===== src/rtl/lcd_driver.sv =====
// HD44780-style 8-bit character LCD bus timing controller.
// Runs the power-up wait and init sequence, then writes one byte per ready/valid handshake.
module lcd_driver #(
    parameter int T_AS        = 3,
    parameter int T_EN        = 25,
    parameter int T_HOLD      = 3,
    parameter int T_EXEC      = 2000,
    parameter int T_EXEC_LONG = 82000,
    parameter int T_PWRUP     = 800000,
    parameter int CNT_W       = 20
) (
    input  logic       i_clk,
    input  logic       i_reset,
    input  logic       i_cmd_vld,
    input  logic       i_cmd_rs,
    input  logic [7:0] i_cmd_data,
    output logic       o_cmd_rdy,
    output logic       o_init_done,
    output logic       o_lcd_on,
    output logic       o_lcd_en,
    output logic       o_lcd_rs,
    output logic       o_lcd_rw,
    output logic [7:0] o_lcd_data
);

    typedef enum logic [2:0] {PWRUP, SETUP, PULSE, HOLD, EXEC, IDLE} state_t;

    localparam logic [CNT_W-1:0] AS_LAST    = CNT_W'(T_AS - 1);
    localparam logic [CNT_W-1:0] EN_LAST    = CNT_W'(T_EN - 1);
    localparam logic [CNT_W-1:0] HOLD_LAST  = CNT_W'(T_HOLD - 1);
    localparam logic [CNT_W-1:0] EXEC_LAST  = CNT_W'(T_EXEC - 1);
    localparam logic [CNT_W-1:0] LONG_LAST  = CNT_W'(T_EXEC_LONG - 1);
    localparam logic [CNT_W-1:0] PWRUP_LAST = CNT_W'(T_PWRUP - 1);

    state_t           state_reg, state_next;
    logic [CNT_W-1:0] cnt_reg, cnt_next;
    logic             rs_reg, rs_next;
    logic [7:0]       data_reg, data_next;
    logic [1:0]       init_idx_reg, init_idx_next;
    logic             init_done_reg, init_done_next;
    logic             exec_long;
    logic [CNT_W-1:0] exec_last;

    // 8-bit bus, 2 lines; display on; clear; entry mode increment.
    function automatic logic [7:0] init_byte(input logic [1:0] idx);
        case (idx)
            2'd0:    return 8'h38;
            2'd1:    return 8'h0C;
            2'd2:    return 8'h01;
            default: return 8'h06;
        endcase
    endfunction

    // Clear display and return home need the long execution wait.
    assign exec_long = !rs_reg && (data_reg == 8'h01 || data_reg == 8'h02 || data_reg == 8'h03);
    assign exec_last = exec_long ? LONG_LAST : EXEC_LAST;

    always_ff @(posedge i_clk or posedge i_reset) begin
        if (i_reset) begin
            state_reg     <= PWRUP;
            cnt_reg       <= '0;
            rs_reg        <= 1'b0;
            data_reg      <= 8'h00;
            init_idx_reg  <= 2'd0;
            init_done_reg <= 1'b0;
        end else begin
            state_reg     <= state_next;
            cnt_reg       <= cnt_next;
            rs_reg        <= rs_next;
            data_reg      <= data_next;
            init_idx_reg  <= init_idx_next;
            init_done_reg <= init_done_next;
        end
    end

    always_comb begin
        state_next     = state_reg;
        cnt_next       = cnt_reg + CNT_W'(1);
        rs_next        = rs_reg;
        data_next      = data_reg;
        init_idx_next  = init_idx_reg;
        init_done_next = init_done_reg;
        case (state_reg)
            PWRUP: begin
                if (cnt_reg == PWRUP_LAST) begin
                    state_next    = SETUP;
                    cnt_next      = '0;
                    rs_next       = 1'b0;
                    data_next     = init_byte(2'd0);
                    init_idx_next = 2'd0;
                end
            end
            SETUP: begin
                if (cnt_reg == AS_LAST) begin
                    state_next = PULSE;
                    cnt_next   = '0;
                end
            end
            PULSE: begin
                if (cnt_reg == EN_LAST) begin
                    state_next = HOLD;
                    cnt_next   = '0;
                end
            end
            HOLD: begin
                if (cnt_reg == HOLD_LAST) begin
                    state_next = EXEC;
                    cnt_next   = '0;
                end
            end
            EXEC: begin
                if (cnt_reg == exec_last) begin
                    cnt_next   = '0;
                    state_next = IDLE;
                    if (!init_done_reg) begin
                        if (init_idx_reg == 2'd3) begin
                            init_done_next = 1'b1;
                        end else begin
                            state_next    = SETUP;
                            init_idx_next = init_idx_reg + 2'd1;
                            rs_next       = 1'b0;
                            data_next     = init_byte(init_idx_reg + 2'd1);
                        end
                    end
                end
            end
            IDLE: begin
                cnt_next = '0;
                if (i_cmd_vld) begin
                    state_next = SETUP;
                    rs_next    = i_cmd_rs;
                    data_next  = i_cmd_data;
                end
            end
            default: begin
                state_next = PWRUP;
                cnt_next   = '0;
            end
        endcase
    end

    assign o_cmd_rdy   = (state_reg == IDLE);
    assign o_init_done = init_done_reg;
    assign o_lcd_on    = ~i_reset;
    assign o_lcd_en    = (state_reg == PULSE);
    assign o_lcd_rs    = rs_reg;
    assign o_lcd_rw    = 1'b0;
    assign o_lcd_data  = data_reg;

endmodule


===== config.mk =====
export PLATFORM = asap7
export DESIGN_NAME = lcd_driver
export DESIGN_NICKNAME = d
export VERILOG_FILES = /design/src/rtl/lcd_driver.sv
export SDC_FILE = /design/constraint.sdc
export NUM_CORES = 1
export LEC_CHECK = 0
export BUFFER_PORTS_ARGS = -buffer_cell BUFx2_ASAP7_75t_R
export CORE_MARGIN = 2.5
export CORE_UTILIZATION = 63
export CORNER = TC
export DETAILED_ROUTE_END_ITERATION = 6
export GPL_TIMING_DRIVEN = 0
export PLACE_DENSITY_LB_ADDON = 0.05
export SYNTH_ARGS = -nofsm -noshare
export SYNTH_HDL_FRONTEND = slang
export SYNTH_SLANG_ARGS = --single-unit

===== constraint.sdc =====
# times in ps, capacitances in fF
create_clock -name i_clk -period 620 [get_ports i_clk]
set_input_delay 124 -clock i_clk [delete_from_list [all_inputs] [get_ports i_clk]]
set_output_delay 124 -clock i_clk [all_outputs]
set_load 0.5 [all_outputs]

==> results.cfg, run 1 <==
[outcome]
outcome = complete, no violations

[global_route]
grt_pass1_wl_mm = 1.01
overflow = 0
grt_pass1_vias = 2107
grt_use_total_pct = 5.24
grt_max_degree = 37

[cts]
cts_setup_buffers = 0
post_cts_resized = 0
clk_latency_ps = 53
root_buffer = BUFx2
ctsHtreeMaxLevel = 2
cts_tree = built
hold_buffers = 0
clk_path_buf_depth = 2
cts.sink_count = 35
clkTransAtPathRegs_ps = 34
cts_buffers = 5

[power]
leakage_nw = 31.1
switchingPower_uw = 26.6
ir_drop_v = 0.000777
seqPwrFrac_pct = 43.8
intPower_uw = 59.0
p_clk_share_pct = 50.1
total_power_uw = 85.6
powerDensity_nw_per_um2 = 2310
comb_power_share_pct = 6.1
switching_share_pct = 31.1

[synth]
ys.flop_type = DFFASRHQNx1
yosys.area.top_type_share_pct = 42.6
ys_warn_count = 1
synthArstFlopShare_pct = 100
synth_commonest_cells = 35 x DFFASRHQNx1, 24 x AND3x1, 20 x INVx1
syn-instance-count = 223
synth_seq_cells = 35
netlist_area_sq_um = 31.2
syn_avg_cell_area_sq_um = 0.140
synth_area_leaders = DFFASRHQNx1 43%, AND3x1 6.7%, NAND2x1 5.3%
post-synth-top-area-cell = DFFASRHQNx1
ys_types = 29
yosysMostFrequentCell = DFFASRHQNx1
yosysSeqAreaShare_pct = 42.6

[critical_path]
worstPathArrival_ps = 460
cp-end-kind = register
path_class = reg2reg
crit_path_start_kind = register
cp_max_fo = 7
crit_required_ps = 657

[drt]
wl_per_cell_microns = 1.85
viasPerCell = 6.88
vias = 2347
first_iter_violations = 67
drt_wl_total_microns = 630
drt-pass1-iter-count = 3
drc = 0
drtAntennaViolNets = 0

[cells_and_area]
syn2layout_area_growth_pct = 18.9
drive_gt1_share_pct = 30.9
num-fill-cells = 246
largest_reg_flops = 20
finalInstanceArea_sq_um = 37.1
diodes = 0
nets = 302
fin_util_pct = 78.9

[die]
die_y_microns = 12.0
rows = 25
die_width_microns = 12.0
boundaryPins = 26
core_sq_um = 47.0
die_area_sq_um = 145
start_util_pct = 66.3

[sta]
period_share_pct = 68.2
skew_ps = 4.70
hold_viol = 0
slew_headroom_pct = 76.0
setup_viol = 0
finalWorstSetupSlack_ps = 197
fin_setup_tns_ps = 0
rsz0062_at_grt = no
fmax_mhz = 2360
slew_violations = 0
fin_crit_ps = 423
worstMarginPinSlew_ps = 76.9

[flow_run]
drv.max_cap_violation_count = 0

[placement]
place_ws_ps = 172
gp_congestion = 0.568
port_buffers = 24
hpwl_microns = 482
dpl-instance-area_sq_um = 35.9

[hold_path]
hold_class = reg2reg
-- final timing paths --
check                           startpoint              end  slack [ps]  depth (start not counted)
max reg2reg                     cnt_reg[3]      cnt_reg[19]         197                          7
min reg2reg                init_idx_reg[1]  init_idx_reg[1]          70                          1
max                             cnt_reg[3]      cnt_reg[19]         197                          7
min in group asynchronous          i_reset    o_lcd_data[4]          74                          2
max in group asynchronous          i_reset       cnt_reg[2]         451                          4
min                        init_idx_reg[1]  init_idx_reg[1]          70                          1
-- critical path, cell delays in order, from the launching register on --
cell,delay [ps]
DFFASRHQNx1,88
OR5x1,53
BUFx3,27
OR4x1,53
OR5x1,69
OR5x1,59
XOR2x2,39
AND2x4,18
-- cells by family after synthesis --
family,synth area share (%)
compound gates,18.6
xor+xnor,2.57
flops,42.6
simple gates,30.1
other cells,0.281
buf+inv,5.89
-- per-stage QoR --
stage	cells	hold WS (ps)
2_1_floorplan	257	67.2
3_3_place_gp	331	71.5
3_5_place_dp	331	71.5
4_1_cts	339	69.5
5_1_grt	341	71.1
6_report	341	69.6
-- cell type report --
type / instances / area (sq um) / area share (%)
clock buffer: 7 / 0.714 / 1.93
sequential: 35 / 13.3 / 35.8
inverter: 20 / 0.875 / 2.36
timing repair buffer: 26 / 2.16 / 5.82
buffer: 13 / 0.962 / 2.60
multi-input combinational: 153 / 16.0 / 43.1
tap: 50 / 1.46 / 3.93
tie: 36 / 1.57 / 4.25
clock inverter: 1 / 0.0875 / 0.236
-- power by group through the flow --
stage          sequential (mW)  combinational, mW  clock (mW)
2_1_floorplan           0.0389            0.00273           0
3_3_place_gp            0.0389            0.00426           0
3_5_place_dp            0.0389            0.00430           0
4_1_cts                 0.0375            0.00431      0.0426
5_1_grt                 0.0374            0.00558      0.0452
6_report                0.0375            0.00522      0.0429
-- layer usage --
layer | GRT usage [%] | wire length, microns
M7 | 0 | 0
M6 | 0 | 0
M5 | 1.41 | 19
M4 | 1.46 | 56
M3 | 10.9 | 317
M2 | 11.5 | 236
-- cell usage in the layout, fill, tap and decap left out, drive strengths merged, types with 7 or more instances in the layout --
| master | n |
|---|---|
| OAI21 | 7 |
| TIEHI | 35 |
| OR3 | 13 |
| BUF | 46 |
| AND2 | 11 |
| NAND2 | 19 |
| AND5 | 8 |
| DFFASRHQN | 35 |
| OA21 | 12 |
| INV | 21 |
| AO21 | 7 |
| AND3 | 24 |
No activity file was read; power rests on OpenSTA's default activity.
==> run 2: changes to the inputs <==
Settings changed: CORE_UTILIZATION 63 to 59.
Clock period 620 ps to 420 ps, I/O delays scaled along.
==> results.cfg, run 2 (same netlist as run 1, synthesis figures left out) <==
[drt]
wl_per_cell_microns = 1.78
drt-pass1-iter-count = 3
drt_wl_total_microns = 622
drtAntennaViolNets = 0
top_layer = M5
drc = 0
routed-wl-m3_microns = 312
m2_length_microns = 227
first_iter_violations = 100
viasPerCell = 6.78
dr_wl_m4_microns = 57
vias = 2366

[critical_path]
crit_required_ps = 456
worstReg2RegEnd = cnt_reg[19]
crit_path_start_kind = register
worstPathArrival_ps = 447
rr_worst_depth = 7
path_class = reg2reg
cp-end-kind = register
reg2reg_slack_ps = 9
cp_max_fo = 7
r2r_start = cnt_reg[4]

[cts]
root_buffer = BUFx2
cts_tree = built
hold_buffers = 0
clk_latency_ps = 52
clk_path_buf_depth = 2
cts_buffers = 5
ctsHtreeMaxLevel = 2
cts.sink_count = 35
clkTransAtPathRegs_ps = 32

[sta]
whs_ps = 42.9
fin_setup_tns_ps = 0
fin_crit_ps = 411
period_share_pct = 97.8
slew_violations = 0
setup_viol = 0
finalWorstSetupSlack_ps = 9.39
hold_viol = 0
rsz0062_at_grt = no
skew_ps = 4.90
worstMarginPinSlew_ps = 84.7
fmax_mhz = 2440
slew_headroom_pct = 73.5

[power]
switchingPower_uw = 36.3
intPower_uw = 87.8
switching_share_pct = 29.2
leakage_nw = 32.4
powerDensity_nw_per_um2 = 3300
seqPwrFrac_pct = 44.6
p_clk_share_pct = 49.4
ir_drop_v = 0.000977
comb_power_share_pct = 6.0
total_power_uw = 124

[cells_and_area]
diodes = 0
final_common_cell = BUFx2
drive_gt1_share_pct = 32.3
multi_input_area_sq_um = 16.0
fin_cells = 349
num-fill-cells = 292
nets = 309
fin_util_pct = 74.6
finalInstanceArea_sq_um = 37.6
regArea_sq_um = 13.3
largest_reg_flops = 20
syn2layout_area_growth_pct = 20.7
mostFrequentLayoutCells = 41 x BUFx2, 35 x DFFASRHQNx1, 35 x TIEHIx1

[global_route]
overflow = 0
grt_pass1_vias = 2077
grt_pass1_wl_microns = 988
grt_max_degree = 37
grt_use_total_pct = 5.05

[placement]
port_buffers = 24
hpwl_microns = 470
dp_cells = 333
gp_congestion = 0.576
dpl-instance-area_sq_um = 35.9
place_ws_ps = 5.80

[hold_path]
hold_class = in2async

[die]
die_y_microns = 12.3
rows = 26
die_width_microns = 12.3
start_util_pct = 61.8
core_sq_um = 50.4
boundaryPins = 26
die_area_sq_um = 151

[outcome]
outcome = complete, no violations

[flow_run]
drv.max_cap_violation_count = 0
run 2: what timing repair did:
action / 4_1_cts / 5_1_grt
gates resized for setup: 0 / 0
setup buffers: 1 / 6
endpoints found under the hold margin: 0 / 0
endpoints found under the setup margin: 1 / 1
pin swaps: 0 / 1
run 2: how the worst max path moves through the flow:
| stage | from | endpoint | slack (ps) | depth (start not counted) |
|---|---|---|---|---|
| 2_1_floorplan | cnt_reg[3] | cnt_reg[19] | 23 | 7 |
| 3_3_place_gp | cnt_reg[3] | cnt_reg[19] | 7 | 7 |
| 3_5_place_dp | cnt_reg[3] | cnt_reg[19] | 6 | 7 |
| 4_1_cts | cnt_reg[4] | cnt_reg[19] | 1 | 7 |
| 5_1_grt | cnt_reg[4] | cnt_reg[19] | 3 | 7 |
| 6_report | cnt_reg[4] | cnt_reg[19] | 9 | 7 |
run 2: layer usage:
layer | vias to the layer above | GRT usage (%)
M4 | 24 | 1.56
M3 | 139 | 10.3
M7 | - | 0
M6 | 0 | 0
M1 | 907 | -
M5 | 0 | 1.89
M2 | 1296 | 10.7
run 2: critical path: stages, from the launching register on:
cell	delay [ps]
DFFASRHQNx1	81
OR5x1	53
BUFx3	27
OR4x1	54
OR5x1	65
OR5x1	57
XOR2x2	39
AND2x4	18
run 2: power by group through the flow:
stage | Sequential [mW] | Clock, mW | Combinational [mW]
2_1_floorplan | 0.0574 | 0 | 0.00402
3_3_place_gp | 0.0574 | 0 | 0.00633
3_5_place_dp | 0.0574 | 0 | 0.00635
4_1_cts | 0.0554 | 0.0619 | 0.00635
5_1_grt | 0.0553 | 0.0648 | 0.00801
6_report | 0.0554 | 0.0613 | 0.00741
run 2: cell type report:
class	count	share of cell area, %
repair buffers	33	7.21
well taps	52	4.03
flip-flops and latches	35	35.3
inverters	20	2.32
tie cells	36	4.18
multi-input cells	153	42.5
plain buffers	13	2.56
clock buffers	7	1.98
==> run 3: changes to the inputs <==
Settings changed: RECOVER_POWER from default to 100.
==> results.cfg, run 3 (same netlist as run 1, synthesis figures left out) <==
[outcome]
outcome = complete, no violations

[power]
leakage_nw = 31.8
ir_drop_v = 0.000975
seqPwrFrac_pct = 44.9
switchingPower_uw = 36.1
powerDensity_nw_per_um2 = 3300
comb_power_share_pct = 5.5
switching_share_pct = 29.3
p_clk_share_pct = 49.6
intPower_uw = 87.2

[critical_path]
cp_cell_sequence = OR5x1 -> BUFx3 -> OR4x1 -> OR5x1 -> OR5x1 -> XOR2x2 -> AND2x4
r2r_start = cnt_reg[4]
path_common_cell = OR5x1
rr_worst_depth = 7
crit_path_top_delay_cell = DFFASRHQNx1
path_depth = 7
worstReg2RegEnd = cnt_reg[19]
crit_path_start_kind = register
critPathTopFamily = simple AND/OR/NAND/NOR gates
cp-end-kind = register
reg2reg_slack_ps = 9
crit_required_ps = 456
path_class = reg2reg
slowest_delay_ps = 81
cp_num_buf_inv = 1
worstPathArrival_ps = 447
cp_max_fo = 7

[cells_and_area]
diodes = 0
largest_reg_flops = 20
drive_gt1_share_pct = 32.3
syn2layout_area_growth_pct = 19.9
final_common_cell = BUFx2
nets = 309
mostFrequentLayoutCells = 46 x BUFx2, 35 x DFFASRHQNx1, 35 x TIEHIx1
num-fill-cells = 294

[cts]
cts.sink_count = 35
cts_tree = built
clk_latency_ps = 52
cts_buffers = 5
clkTransAtPathRegs_ps = 32
clk_path_buf_depth = 2
ctsHtreeMaxLevel = 2
root_buffer = BUFx2

[die]
rows = 26
die_area_sq_um = 151
die_y_microns = 12.3
die_width_microns = 12.3
core_sq_um = 50.4
boundaryPins = 26
start_util_pct = 61.8

[sta]
fmax_mhz = 2440
rsz0062_at_grt = no
worstMarginPinSlew_ps = 79.1
skew_ps = 4.82
hold_viol = 0
slew_headroom_pct = 75.3
fin_crit_ps = 411
period_share_pct = 97.8
slew_violations = 0
whs_ps = 39.5
setup_viol = 0
fin_setup_tns_ps = 0

[drt]
dr_wl_m4_microns = 57
m2_length_microns = 228
routed-wl-m3_microns = 312
drt-pass1-iter-count = 3
vias = 2364
drt_wl_total_microns = 624
drc = 0
viasPerCell = 6.77
first_iter_violations = 73
drtAntennaViolNets = 0
wl_per_cell_microns = 1.79

[hold_path]
hold_class = in2async

[global_route]
grt_pass1_wl_microns = 988
grt_pass1_vias = 2077
grt_use_total_pct = 5.05
overflow = 0
grt_max_degree = 37

[placement]
port_buffers = 24
hpwl_microns = 470
gp_congestion = 0.576

[flow_run]
drv.max_cap_violation_count = 0
## run 3: worst max path at each step
| stage | endpoint | startpoint |
|---|---|---|
| finish | cnt_reg[19] | cnt_reg[4] |
| global route | cnt_reg[18] | cnt_reg[4] |
| CTS | cnt_reg[19] | cnt_reg[4] |
| detailed placement | cnt_reg[19] | cnt_reg[3] |
| global placement | cnt_reg[19] | cnt_reg[3] |
| floorplan | cnt_reg[19] | cnt_reg[3] |
## run 3: cell type report
cell class	instances	area, sq um	share of cell area, %
inverters	20	0.875	2.34
plain buffers	13	0.962	2.57
repair buffers	33	2.46	6.59
flip-flops and latches	35	13.3	35.5
tie cells	36	1.57	4.21
clock buffers	7	0.744	1.99
well taps	52	1.52	4.06
multi-input cells	153	16.0	42.7
## run 3: metrics by stage
stage	power (mW)	util, %	instance area, sq um	std cells	worst slack (ps)
after floorplan	0.0614	-	32.7	257	22.7
after global placement	0.0637	71.3	35.9	333	6.58
after detailed placement	0.0637	71.3	35.9	333	5.80
after CTS	0.124	72.9	36.8	341	1.27
after global routing	0.127	74.1	37.4	349	2.58
final	0.123	74.1	37.4	349	9.38
## run 3: what timing repair did
item                                    CTS  global route
hold buffers                              0             0
cloned                                    0             0
gates resized for setup                   0             0
setup buffers                             1             6
pin swaps                                 0             1
endpoints found under the setup margin    1             1
## run 3: layer usage
layer / share of wire [%] / GRT usage, %
M2: 37 / 10.7
M3: 50 / 10.3
M4: 9.1 / 1.56
M5: 4.0 / 1.89
M6: 0 / 0
M7: 0 / 0
## run 3: power groups by stage
stage | sequential, mW | clock (mW) | combinational, mW
2_1_floorplan | 0.0574 | 0 | 0.00402
3_3_place_gp | 0.0574 | 0 | 0.00633
3_5_place_dp | 0.0574 | 0 | 0.00635
4_1_cts | 0.0554 | 0.0619 | 0.00635
5_1_grt | 0.0553 | 0.0648 | 0.00733
6_report | 0.0554 | 0.0612 | 0.00675
## run 3: worst reg2reg max path, stage delays in order, from the launching register on
cell	delay [ps]
DFFASRHQNx1	81
OR5x1	53
BUFx3	27
OR4x1	55
OR5x1	65
OR5x1	57
XOR2x2	39
AND2x4	18
